## src/rtl/seq_mult_pkg.sv

```systemverilog
// Shared types and helpers for the sequential shift-add multiplier.
package seq_mult_pkg;

   typedef enum logic [1:0] {
      IDLE = 2'd0,
      BUSY = 2'd1,
      DONE = 2'd2
   } state_t;

   localparam int DEFAULT_WIDTH = 8;

   function automatic int unsigned clog2(input int unsigned value);
      int unsigned r;
      int unsigned v;
      r = 0;
      v = (value > 0) ? value - 1 : 0;
      while (v > 0) begin
         r++;
         v = v >> 1;
      end
      return r;
   endfunction

endpackage

```

## src/rtl/seq_mult_pipe_if.sv

```systemverilog
// Operand and result valid/ready handshakes of seq_mult_pipe.
interface seq_mult_pipe_if #(
   parameter int WIDTH = seq_mult_pkg::DEFAULT_WIDTH
);
   logic               In_Valid;
   logic               In_Ready;
   logic               Signed_Mode;
   logic [WIDTH-1:0]   A;
   logic [WIDTH-1:0]   B;
   logic               Out_Valid;
   logic               Out_Ready;
   logic [WIDTH-1:0]   Out_A;
   logic [WIDTH-1:0]   Out_B;
   logic [2*WIDTH-1:0] P;

   modport master (
      output In_Valid, Signed_Mode, A, B, Out_Ready,
      input  In_Ready, Out_Valid, Out_A, Out_B, P
   );

   modport slave (
      input  In_Valid, Signed_Mode, A, B, Out_Ready,
      output In_Ready, Out_Valid, Out_A, Out_B, P
   );
endinterface

```

## src/rtl/seq_mult_core.sv

```systemverilog
// Unsigned shift-add datapath: accumulator, multiplicand register and iteration counter.
module seq_mult_core
   import seq_mult_pkg::*;
#(
   parameter int WIDTH = DEFAULT_WIDTH
) (
   input  logic               Clk,
   input  logic               Rst_n,
   input  logic               start,
   input  logic               run,
   input  logic [WIDTH-1:0]   mcand_in,
   input  logic [WIDTH-1:0]   mplier_in,
   output logic               last,
   output logic [2*WIDTH-1:0] prod
);
   localparam int unsigned CW = (clog2(WIDTH) < 1) ? 1 : clog2(WIDTH);

   logic [2*WIDTH-1:0] acc;
   logic [2*WIDTH-1:0] acc_nxt;
   logic [WIDTH-1:0]   mcand;
   logic [WIDTH-1:0]   addend;
   logic [WIDTH:0]     upper;
   logic [CW-1:0]      cnt;

   // The 2*WIDTH+1-bit sum {upper, acc[WIDTH-1:0]} is never stored: its LSB
   // is shifted out in the same cycle, so only 2*WIDTH bits are registered.
   always_comb begin
      addend  = acc[0] ? mcand : '0;
      upper   = {1'b0, acc[2*WIDTH-1:WIDTH]} + {1'b0, addend};
      acc_nxt = {upper, acc[WIDTH-1:1]};
      last    = run && (cnt == CW'(WIDTH - 1));
      prod    = acc_nxt;
   end

   always_ff @(posedge Clk) begin
      if (!Rst_n) begin
         acc   <= '0;
         mcand <= '0;
         cnt   <= '0;
      end else if (start) begin
         acc   <= {{WIDTH{1'b0}}, mplier_in};
         mcand <= mcand_in;
         cnt   <= '0;
      end else if (run) begin
         acc   <= acc_nxt;
         cnt   <= cnt + CW'(1);
      end
   end

endmodule

```

## src/rtl/seq_mult_pipe.sv

```systemverilog
// Signed/unsigned sequential multiplier with valid/ready operand and result handshakes.
module seq_mult_pipe
   import seq_mult_pkg::*;
#(
   parameter int WIDTH = DEFAULT_WIDTH
) (
   input logic            Clk,
   input logic            Rst_n,
   seq_mult_pipe_if.slave bus
);
   state_t             state;
   logic               in_ready_q;
   logic               out_valid_q;
   logic               neg;
   logic [WIDTH-1:0]   out_a_q;
   logic [WIDTH-1:0]   out_b_q;
   logic [2*WIDTH-1:0] p_q;

   logic [WIDTH-1:0]   mag_a;
   logic [WIDTH-1:0]   mag_b;
   logic               core_start;
   logic               core_run;
   logic               core_last;
   logic [2*WIDTH-1:0] core_prod;

   // Negating -2^(WIDTH-1) wraps to itself, which read as unsigned is the
   // correct magnitude 2^(WIDTH-1).
   always_comb begin
      mag_a      = (bus.Signed_Mode && bus.A[WIDTH-1]) ? -bus.A : bus.A;
      mag_b      = (bus.Signed_Mode && bus.B[WIDTH-1]) ? -bus.B : bus.B;
      core_start = (state == IDLE) && bus.In_Valid && in_ready_q;
      core_run   = (state == BUSY);
   end

   seq_mult_core #(.WIDTH(WIDTH)) u_core (
      .Clk       (Clk),
      .Rst_n     (Rst_n),
      .start     (core_start),
      .run       (core_run),
      .mcand_in  (mag_a),
      .mplier_in (mag_b),
      .last      (core_last),
      .prod      (core_prod)
   );

   always_ff @(posedge Clk) begin
      if (!Rst_n) begin
         state       <= IDLE;
         in_ready_q  <= 1'b1;
         out_valid_q <= 1'b0;
         neg         <= 1'b0;
         out_a_q     <= '0;
         out_b_q     <= '0;
         p_q         <= '0;
      end else begin
         case (state)
            IDLE: begin
               if (bus.In_Valid && in_ready_q) begin
                  state      <= BUSY;
                  in_ready_q <= 1'b0;
                  out_a_q    <= bus.A;
                  out_b_q    <= bus.B;
                  neg        <= bus.Signed_Mode & (bus.A[WIDTH-1] ^ bus.B[WIDTH-1]);
               end
            end
            BUSY: begin
               if (core_last) begin
                  state       <= DONE;
                  out_valid_q <= 1'b1;
                  p_q         <= neg ? -core_prod : core_prod;
               end
            end
            DONE: begin
               if (bus.Out_Ready) begin
                  state       <= IDLE;
                  out_valid_q <= 1'b0;
                  in_ready_q  <= 1'b1;
               end
            end
            default: begin
               state       <= IDLE;
               in_ready_q  <= 1'b1;
               out_valid_q <= 1'b0;
            end
         endcase
      end
   end

   assign bus.In_Ready  = in_ready_q;
   assign bus.Out_Valid = out_valid_q;
   assign bus.Out_A     = out_a_q;
   assign bus.Out_B     = out_b_q;
   assign bus.P         = p_q;

endmodule

```

## src/flat_wrapper.sv

```systemverilog
// flat-port wrapper written by rule: the top's interface ports become plain ports
module seq_mult_pipe_flat import seq_mult_pkg::*;
#(
   parameter int WIDTH = DEFAULT_WIDTH
)
  (Clk, Rst_n, bus_In_Valid, bus_Signed_Mode, bus_A, bus_B, bus_Out_Ready, bus_In_Ready, bus_Out_Valid, bus_Out_A, bus_Out_B, bus_P);
  seq_mult_pipe_if #(.WIDTH(WIDTH)) bus_i ();
  input logic Clk;
  input logic Rst_n;
  input wire logic [$bits(bus_i.In_Valid)-1:0] bus_In_Valid;
  input wire logic [$bits(bus_i.Signed_Mode)-1:0] bus_Signed_Mode;
  input wire logic [$bits(bus_i.A)-1:0] bus_A;
  input wire logic [$bits(bus_i.B)-1:0] bus_B;
  input wire logic [$bits(bus_i.Out_Ready)-1:0] bus_Out_Ready;
  output wire logic [$bits(bus_i.In_Ready)-1:0] bus_In_Ready;
  output wire logic [$bits(bus_i.Out_Valid)-1:0] bus_Out_Valid;
  output wire logic [$bits(bus_i.Out_A)-1:0] bus_Out_A;
  output wire logic [$bits(bus_i.Out_B)-1:0] bus_Out_B;
  output wire logic [$bits(bus_i.P)-1:0] bus_P;
  assign bus_i.In_Valid = bus_In_Valid;
  assign bus_i.Signed_Mode = bus_Signed_Mode;
  assign bus_i.A = bus_A;
  assign bus_i.B = bus_B;
  assign bus_i.Out_Ready = bus_Out_Ready;
  assign bus_In_Ready = bus_i.In_Ready;
  assign bus_Out_Valid = bus_i.Out_Valid;
  assign bus_Out_A = bus_i.Out_A;
  assign bus_Out_B = bus_i.Out_B;
  assign bus_P = bus_i.P;
  seq_mult_pipe #(.WIDTH(WIDTH)) u_core (.Clk(Clk), .Rst_n(Rst_n), .bus(bus_i));
endmodule
```

## config.mk

```make
export PLATFORM = ihp-sg13g2
export DESIGN_NAME = seq_mult_pipe_flat
export DESIGN_NICKNAME = d
export VERILOG_FILES = /design/src/rtl/seq_mult_pkg.sv /design/src/rtl/seq_mult_pipe_if.sv /design/src/rtl/seq_mult_core.sv /design/src/rtl/seq_mult_pipe.sv /design/src/flat_wrapper.sv
export SDC_FILE = /design/constraint.sdc
export NUM_CORES = 1
export LEC_CHECK = 0
export BUFFER_PORTS_ARGS = -buffer_cell sg13g2_buf_2
export CORE_MARGIN = 22
export CORE_UTILIZATION = 30
export DETAILED_ROUTE_END_ITERATION = 8
export HOLD_SLACK_MARGIN = 0.03
export SYNTH_ARGS = -nofsm -noshare
export SYNTH_HDL_FRONTEND = slang
export SYNTH_SLANG_ARGS = --single-unit
```

## constraint.sdc

```tcl
create_clock -name Clk -period 3.44 [get_ports Clk]
set_clock_uncertainty 0.15 [all_clocks]
set_input_delay 0.86 -clock Clk [delete_from_list [all_inputs] [get_ports Clk]]
set_output_delay 0.86 -clock Clk [all_outputs]
set_load 0.01 [all_outputs]
```

==> run metrics, run 1 <==
status complete, but fails checks; failing checks max-fanout violations; R2R setup slack 1370 ps; Min Hold Slack approximately 140 ps; final net count a little under 700; Cells after DPL about 640; clock latency at the later pin of the worst-skew pair 300 ps; Util after Layout 0.368; drt first pass iters 4; Largest stage delay, worst path 300 ps; die height 201 µm; vias per cell 5.49; pin count of the biggest net entering global routing 17; Worst Setup Start Kind register; CTS Sinks 63; Starting Density 0.304; area share of the largest cell type after synthesis 0.419; Cell Area, Placed 8160 µm²; top post-synthesis cells by area dfrbpq_1 (42%), nand2_1 (8.1%), nor2_1 (7.8%); Vias 3588; DRT Wirelength 14.4 mm; critical path capture point type register; final hold viol count 0; max_cap viols 0; DRC viols 0; CTS clk-pin slew, worst paths about 30 ps; leakage around 990 nW; Req. time, crit path 3460 ps; mean post-synth cell area roughly 14 µm²; post-route ant nets 0; Slew HR 0.851; Least-Margin Pin Slew 375 ps; wire length on Metal4 237 µm; power density cells around 240 nW/µm²; Max Slew Vio Count 0; Worst Path Arrival between 2000 and 2500 ps; total number of yosys warnings 1; DR iter-0 viols 175; final worst-path cycle share 0.602; P&R area growth vs syn 21.0%; critical path fanouts, max 8; Tightest Hold Check Type reg -> reg; initial antenna violation count 0; setup violators final 0; layout filler cell count 1605; worst-path cell chain nor2_1, nor4_1, nor2b_2, mux2_1, a221oi_1, nand3b_1, o21ai_1, xnor2_1, a21oi_1; pre-CTS WS 1270 ps; worst r2r path cells 9; Critical path destination u_core.bus.P[15]; RSZ-0062 raised after global routing no; GRT Total Usage 0.0507; row count 41; CTS tree done; Final HPWL DP roughly 11 mm; CTS H-tree lvls 4; Seq/Total Area, Yosys 0.419; Num CTS Buffers 17; setup TNS 0 ps; Tapcells 0; Core ar. 24300 µm²; CTS Buffer Depth 2; post-layout power roughly 2.2 mW; gp weighted congestion slightly above 0.5; CTS Hold Bufs 0; critical path class reg -> reg; worst flop-to-flop path endpoint u_core.bus.P[15]; Post-Syn Instances 529; Netlist cell types 35; IO Count 55; setup bufs post-CTS 0; I/O Buffers 54; Yosys top cell by area dfrbpq_1; register bit total from synthesis 63; slowest stage cell, crit path a221oi_1; vias in the first global route 3688; CTS root buffer buf_8; hold depth 2; grt ovf 0; Metal2 wire length 7.83 mm; Non-Filler Instances 654; routed len/inst 22.0 µm; minimum clock period about 2100 ps; max-fanout violation count 1; CP Launch Point u_core.u_core.mcand[5]; Peak Freq 0.483 GHz; full die area 40300 µm²; Metal3 wire length 6.32 mm; Die Wd 201 µm; RR Startpoint u_core.u_core.mcand[5]; share of cells above drive strength 1 0.118; diode count 0; Peak VDD IR between 0.003 and 0.004 V; area of the mapped netlist ~7400 µm²; Final Instance Area 8920 µm²; worst setup margin 1370 ps; first-pass GRT wire length ~23 mm; Post-CTS Resized 0
==> report_power, final <==
group	switching, mW	internal (mW)
sequential	0.0214	1.03
combinational	0.104	0.0631
clock	0.268	0.695
total	0.393	1.79
==> worst min path at each step <==
stage	startpoint	to	slack (ps)
2_1_floorplan	u_core.bus.P[14]	u_core.bus.P[14]	140
3_3_place_gp	u_core.bus.P[13]	u_core.bus.P[13]	130
3_5_place_dp	u_core.bus.P[13]	u_core.bus.P[13]	140
4_1_cts	u_core.bus.P[13]	u_core.bus.P[13]	150
5_1_grt	u_core.bus.P[9]	u_core.bus.P[9]	160
6_report	u_core.bus.P[14]	u_core.bus.P[14]	140
==> kinds of logic (layout without fill, tap and decap cells) <==
family                    count (synthesis)  in the layout  synth area share
xor gates and xnor gates                 37             37            0.0728
DFF                                      63             63             0.419
muxes                                     4              4           0.00984
buffers and inverters                    61            124            0.0669
and+or+nand+nor                         254            254             0.289
AOI/OAI and AO/OA                       109            109             0.142
other                                     1             63          0.000984
==> cell usage after synthesis <==
library cell	number
a221oi_1	6
nor4_1	6
and4_1	2
buf_4	9
buf_2	10
nor2b_1	7
nor2_1	79
inv_1	18
buf_1	24
nand2_1	82
o21ai_1	33
a21o_2	1
nor2b_2	1
xnor2_1	26
mux2_1	4
nand2_2	1
and3_1	3
nor3_2	1
a21oi_1	61
a22oi_1	4
tiehi	1
or3_1	3
and2_1	11
or3_2	1
nand2b_1	7
nand4_1	5
or2_1	5
or4_1	2
nor4_2	1
xor2_1	11
nor3_1	18
nand3_1	13
nand3b_1	6
dfrbpq_1	63
a21o_1	4
==> layout make-up <==
type / count / area [µm²] / share of cell area
clock buffers: 17 / 749 / 0.0840
flip-flops and latches: 63 / 3090 / 0.346
clock inverters: 1 / 5.44 / 0.000610
multi-input cells: 404 / 3790 / 0.425
repair buffers: 88 / 737 / 0.0826
tie cells: 63 / 457 / 0.0513
inverters: 18 / 98.0 / 0.0110
==> critical path: cells and delay by family (launching register included) <==
family	cells	cell delay (ps)
simple gates	4	720
compound gates	3	510
flops	1	270
mux	1	180
xor+xnor	1	120
==> sequential cells by signal, indices dropped and copies added (netlist names) <==
signal and count:
u_core.bus.In_Ready 1, u_core.bus.Out_A 8, u_core.bus.Out_B 8, u_core.bus.Out_Valid 1, u_core.bus.P 16, u_core.neg 1
u_core.state 2, u_core.u_core.acc 16, u_core.u_core.cnt 3, u_core.u_core.mcand 7
==> per-layer routing <==
metal	share of wire	vias to the layer above	GRT usage
Metal5	0	-	0
Metal2	0.54	1545	0.126
Metal1	-	1997	-
Metal4	0.016	0	0
Metal3	0.44	46	0.0812
==> cell usage in the layout (no fill, tap or decap), types with 6 or more instances in the layout <==
| master | count |
|---|---|
| nand3_1 | 13 |
| o21ai_1 | 33 |
| inv_1 | 19 |
| xor2_1 | 11 |
| nor3_1 | 18 |
| nand2b_1 | 7 |
| nor4_1 | 6 |
| and2_1 | 11 |
| xnor2_1 | 26 |
| dfrbpq_1 | 63 |
| buf_16 | 16 |
| buf_1 | 34 |
| tiehi | 63 |
| nand2_1 | 82 |
| nor2b_1 | 7 |
| nand3b_1 | 6 |
| a221oi_1 | 6 |
| a21oi_1 | 61 |
| buf_2 | 54 |
| nor2_1 | 79 |
(Power assumes the default switching activity.)
==> run 2: changes to the inputs <==
==> constraint.sdc (replaced) <==
create_clock -name Clk -period 2.1 [get_ports Clk]
set_clock_uncertainty 0.15 [all_clocks]
set_input_delay 0.525 -clock Clk [delete_from_list [all_inputs] [get_ports Clk]]
set_output_delay 0.525 -clock Clk [all_outputs]
set_load 0.01 [all_outputs]
==> run 2 against run 1 <==
Compared with the run above:
- the flow still finishes with violations (max-fanout violations)
- die area is the same
- cell count grew 1.5%
- critical path depth is the same
- utilization grew 0.38 points
- worst hold slack gained 4.6 ps
- largest cell class unchanged
- largest power group unchanged
==> run metrics, run 2 (synthesis gave the netlist of run 1 again) <==
status complete, but fails checks; failing checks max-fanout violations; post-route ant nets 0; worst flop-to-flop path endpoint u_core.bus.P[15]; Tightest Hold Check Type reg -> reg; Worst Setup Start Kind register; setup bufs post-CTS 0; Critical path destination u_core.bus.P[15]; CTS clk-pin slew, worst paths approximately 30 ps; setup TNS 0 ps; leakage slightly below 1000 nW; Core ar. ~24000 µm²; Largest stage delay, worst path 260 ps; CTS tree done; Post-CTS Resized 0; routed len/inst 22.4 µm; power density cells 398 nW/µm²; Num CTS Buffers 17; CP Launch Point u_core.u_core.mcand[5]; max_cap viols 0; initial antenna violation count 0; slowest stage cell, crit path dfrbpq_1; Peak VDD IR roughly 0.0028 V; GRT Total Usage 0.0520; worst r2r path cells 9; Least-Margin Pin Slew roughly 390 ps; vias per cell 5.52; worst setup margin 119 ps; Starting Density 0.304; critical path class reg -> reg; drt first pass iters 4; DRC viols 0; first-pass GRT wire length 23.6 mm; critical path fanouts, max 8; Slew HR 0.845; pin count of the biggest net entering global routing 17; Tapcells 0; DR iter-0 viols around 200; Worst Path Arrival 2000 ps; CTS Hold Bufs 0; clock latency at the later pin of the worst-skew pair 290 ps; gp weighted congestion 0.520; row count 41; Die Wd 201 µm; final hold viol count 0; DRT Wirelength 14.9 mm; diode count 0; CTS H-tree lvls 4; R2R setup slack 120 ps; Vias 3665; Peak Freq 0.505 GHz; P&R area growth vs syn 22.2%; Req. time, crit path about 2100 ps; RR Startpoint u_core.u_core.mcand[5]; IO Count 55; hold depth 2; commonest cells after routing, fill and taps aside nand2_1 (82), nor2_1 (79), dfrbpq_1 (63), tiehi (63), a21oi_1 (61); Max Slew Vio Count 0; I/O Buffers 54; worst-path cell chain nor2_1, nor4_1, nor2b_2, mux2_1, a221oi_1, nand3b_1, o21ai_1, xnor2_1, a21oi_1; pre-CTS WS 160 ps; critical path capture point type register; leading cell type in the layout, fill and taps excluded nand2_1; full die area 40300 µm²; minimum clock period 1980 ps; CTS Sinks 63; RSZ-0062 raised after global routing no; share of cells above drive strength 1 0.120; final net count 686; CTS Buffer Depth 2; vias in the first global route 3834; final worst-path cycle share 0.943; CTS root buffer buf_8; Final HPWL DP 11.9 mm; setup violators final 0; die height 201 µm; grt ovf 0; max-fanout violation count 1
==> run 2: report_power, final <==
group	switching [mW]	internal [mW]
logic	0.174	0.109
registers	0.0353	1.69
clock network	0.441	1.14
total	0.650	2.94
==> run 2: cell type report <==
cell class,instances,area [µm²]
multi-input cells,404,3790
repair buffers,98,829
clock buffers,17,749
tie cells,63,457
fillers,1595,15200
flip-flops and latches,63,3090
clock inverters,1,5.44
inverters,18,98.0
==> run 2: through the flow <==
| stage | cell area (µm²) | total power [mW] | util | hold WS [ps] | std cells |
|---|---|---|---|---|---|
| final | 9010 | 3.59 | 0.372 | 144 | 664 |
| after global routing | 9010 | 3.71 | 0.372 | 161 | 664 |
| after CTS | 9010 | 3.62 | 0.372 | 148 | 664 |
| after detailed placement | 8260 | 2.02 | 0.340 | 141 | 646 |
| after global placement | 8260 | 2.02 | 0.340 | 136 | 646 |
| after floorplan | 7820 | 1.93 | - | 142 | 591 |
==> run 2: critical path: cells and delay by family (launching register included) <==
family / cells / cell delay (ps)
DFF: 1 / 260
AOI/OAI and AO/OA: 3 / 430
and+or+nand+nor: 4 / 720
xor gates and xnor gates: 1 / 110
muxes: 1 / 180
==> run 2: how the worst min path moves through the flow <==
stage,start,endpoint,slack [ps]
2_1_floorplan,u_core.bus.P[14],u_core.bus.P[14],140
3_3_place_gp,u_core.bus.P[9],u_core.bus.P[9],140
3_5_place_dp,u_core.bus.Out_A[5],u_core.bus.Out_A[5],140
4_1_cts,u_core.bus.Out_A[5],u_core.bus.Out_A[5],150
5_1_grt,u_core.bus.P[9],u_core.bus.P[9],160
6_report,u_core.bus.P[10],u_core.bus.P[10],140
==> run 2: layer usage <==
metal   vias to the layer above  wire length (µm)  global-route usage
Metal1                     2010                 -                   -
Metal3                       35              6610              0.0858
Metal5                        -                 0                   0
Metal2                     1620              8040               0.126
Metal4                        0               210                   0
==> run 3: changes to the inputs <==
--- a/config.mk
+++ b/config.mk
@@ -5,11 +5,13 @@
 export SDC_FILE = /design/constraint.sdc
 export NUM_CORES = 1
 export LEC_CHECK = 0
+export ABC_AREA = 1
 export BUFFER_PORTS_ARGS = -buffer_cell sg13g2_buf_2
 export CORE_MARGIN = 22
-export CORE_UTILIZATION = 30
+export CORE_UTILIZATION = 57
 export DETAILED_ROUTE_END_ITERATION = 8
 export HOLD_SLACK_MARGIN = 0.03
+export PLACE_DENSITY = 0.81
 export SYNTH_ARGS = -nofsm -noshare
 export SYNTH_HDL_FRONTEND = slang
 export SYNTH_SLANG_ARGS = --single-unit
==> run 3 against run 2 <==
Compared with the run above:
- wire length down 21%
- final area is 15% lower
- the run still ends with max-fanout violations unresolved
- critical endpoint unchanged
- total power decreased by 12%
- critical path type unchanged
- largest power group unchanged
- sequential power is 6% higher
- utilization increased by 35 points
- cell count shrank 15%
- synthesized cell count fell by 21%
- via count down 16%
==> run metrics, run 3 <==
top-count cell post-synth a21oi_1; Slew HR 0.874; CTS Buffer Depth 2; top post-synthesis cells by count a21oi_1 (67), dfrbpq_1 (63), o21ai_1 (56); post-route ant nets 0; Seq/Total Area, Yosys 0.493; CTS tree done; vias per cell 5.45; Req. time, crit path 2160 ps; row count 27; die height between 100 and 150 µm; I/O Buffers 54; minimum clock period 1890 ps; Final HPWL DP 9.53 mm; max_cap viols 0; hold path endpoint u_core.bus.Out_A[4]; initial antenna violation count 0; Post-CTS Resized 0; vias in the first global route ~3200; max-fanout violation count 1; layout filler cell count 536; Die Wd about 150 µm; critical path capture point type register; gp weighted congestion 0.543; CTS Sinks between 60 and 70; R2R setup slack 210 ps; IO Count 55; Worst Setup Start Kind register; Main synth FF type dfrbpq_1; Least-Margin Pin Slew between 300 and 400 ps; final hold viol count 0; full die area 22200 µm²; critical path class reg -> reg; CTS H-tree lvls 4; worst r2r path cells 18; area of the mapped netlist 6270 µm²; DRT Wirelength 11.8 mm; leakage 225 nW; Peak VDD IR approximately 0.0054 V; final worst-path cycle share 0.901; Largest stage delay, worst path between 150 and 200 ps; total number of yosys warnings 1; Tapcells 0; top post-synthesis cells by area dfrbpq_1 (49%), a21oi_1 (9.7%), o21ai_1 (8.1%); worst-path cell chain buf_1, buf_1, nand2_1, xnor2_1, inv_1, xnor2_1, nand2_1, nand2_2, a21oi_2, nand2_1, nand2_2, nand2_2, nand2_2, nand2_2, nand3_1, nand2_1, nor2b_1, nor2b_1; CTS root buffer buf_4; Core ar. 10700 µm²; CP dominant cell by count nand2_2; DRC viols 0; grt ovf 0; final net count 588; P&R area growth vs syn 22.6%; setup violators final 0; RSZ-0062 raised after global routing no; Peak Freq ~0.53 GHz; mean post-synth cell area 14.9 µm²; worst flop-to-flop path endpoint u_core.bus.P[15]; critical path fanouts, max 8; power density cells 410 nW/µm²; clock latency at the later pin of the worst-skew pair 330 ps; failing checks max-fanout violations; drt first pass iters 4; first-pass GRT wire length approximately 19 mm; multi-input logic area 2750 µm²; crit-path leading delay family simple AND/OR/NAND/NOR gates; CTS Hold Bufs 0; DR iter-0 viols 142; pin count of the biggest net entering global routing 17; status complete, but fails checks; diode count 0; Starting Density 0.587; Vias 3084; commonest cells after routing, fill and taps aside a21oi_1 (67), dfrbpq_1 (63), tiehi (63); hold depth 2; hold path startpoint u_core.bus.Out_A[4]; area share of the largest cell type after synthesis 0.493; Buf/Inv on CP 3; CTS clk-pin slew, worst paths 30 ps; register area 3090 µm²; slowest stage cell, crit path dfrbpq_1; Post-Syn Instances 420; Netlist cell types 26; routed len/inst 20.9 µm; RR Startpoint u_core.u_core.acc[0]; register bit total from synthesis 63; Yosys top cell by area dfrbpq_1; Util after Layout 0.719; Num CTS Buffers 17; share of cells above drive strength 1 0.175; setup bufs post-CTS 0; setup TNS 0 ps; leading cell type in the layout, fill and taps excluded a21oi_1; Tightest Hold Check Type reg -> reg; Worst Path Arrival between 1500 and 2000 ps; Max Slew Vio Count 0; GRT Total Usage 0.0764
==> run 3: cell count changes in the layout (fill, tap and decap cells not counted), sizes merged, moves of 6 or more <==
| cell | before | now |
|---|---|---|
| nor2 | 79 | 27 |
| inv | 19 | 49 |
| o21ai | 33 | 56 |
| nand2 | 83 | 62 |
| nor3 | 19 | 4 |
| buf | 115 | 102 |
| and2 | 11 | 0 |
| nand3 | 13 | 23 |
| xor2 | 11 | 3 |
| a21oi | 61 | 68 |
| nor4 | 7 | 0 |
| a221oi | 6 | 0 |
==> run 3: through the flow <==
step	instance area [µm²]	setup WS, ps	power [mW]	hold slack [ps]	std cells
2_1_floorplan	6720	513	2.11	120	482
3_3_place_gp	7280	295	2.25	123	548
3_5_place_dp	7280	229	2.26	132	548
4_1_cts	7680	217	3.17	141	566
5_1_grt	7680	16.1	3.28	159	566
6_report	7680	209	3.15	140	566
==> run 3: routing by layer <==
metal / track usage / up-vias / wire length [µm]
Metal5: 0 / - / 39
Metal4: 0.00212 / 5 / 441
Metal3: 0.122 / 76 / 5130
Metal2: 0.190 / 1344 / 6200
Metal1: - / 1659 / -
==> run 3: worst max path at each step <==
stage | cells past startpoint | startpoint | endpoint
floorplan | 19 | u_core.u_core.acc[0] | u_core.bus.P[15]
global placement | 9 | bus_In_Valid | u_core.u_core.acc[6]
detailed placement | 18 | u_core.u_core.acc[0] | u_core.bus.P[15]
CTS | 19 | u_core.u_core.acc[0] | u_core.bus.P[15]
global route | 17 | u_core.u_core.acc[0] | u_core.bus.P[15]
finish | 18 | u_core.u_core.acc[0] | u_core.bus.P[15]
==> run 3: cell type report <==
type	instances	share of cell area
clock buffers	17	0.0510
clock inverters	1	0.000709
inverters	48	0.0340
multi-input cells	289	0.359
flip-flops and latches	63	0.402
tie cells	63	0.0595
repair buffers	85	0.0945
==> run 3: cell families (layout without fill, tap and decap cells) <==
group                  after synthesis  after routing  share of synthesized area
AO/OA/AOI/OAI                      128            128                      0.188
XOR/XNOR                            33             33                     0.0765
buffers and inverters               67            151                     0.0666
flip-flops                          63             63                      0.493
other                                1             63                    0.00116
AND/OR/NAND/NOR                    128            128                      0.175
==> run 3: worst register-to-register path: stages (launching register included) <==
cell and delay [ps]:
dfrbpq_1 190, buf_1 140, buf_1 190, nand2_1 100, xnor2_1 120, inv_1 70
xnor2_1 120, nand2_1 60, nand2_2 70, a21oi_2 80, nand2_1 70, nand2_2 50
nand2_2 50, nand2_2 40, nand2_2 60, nand3_1 50, nand2_1 60, nor2b_1 70
nor2b_1 40
==> run 3: power breakdown <==
group / internal, mW / switching [mW]
logic: 0.160 / 0.263
clock network: 0.574 / 0.324
registers: 1.77 / 0.0549
total: 2.51 / 0.642
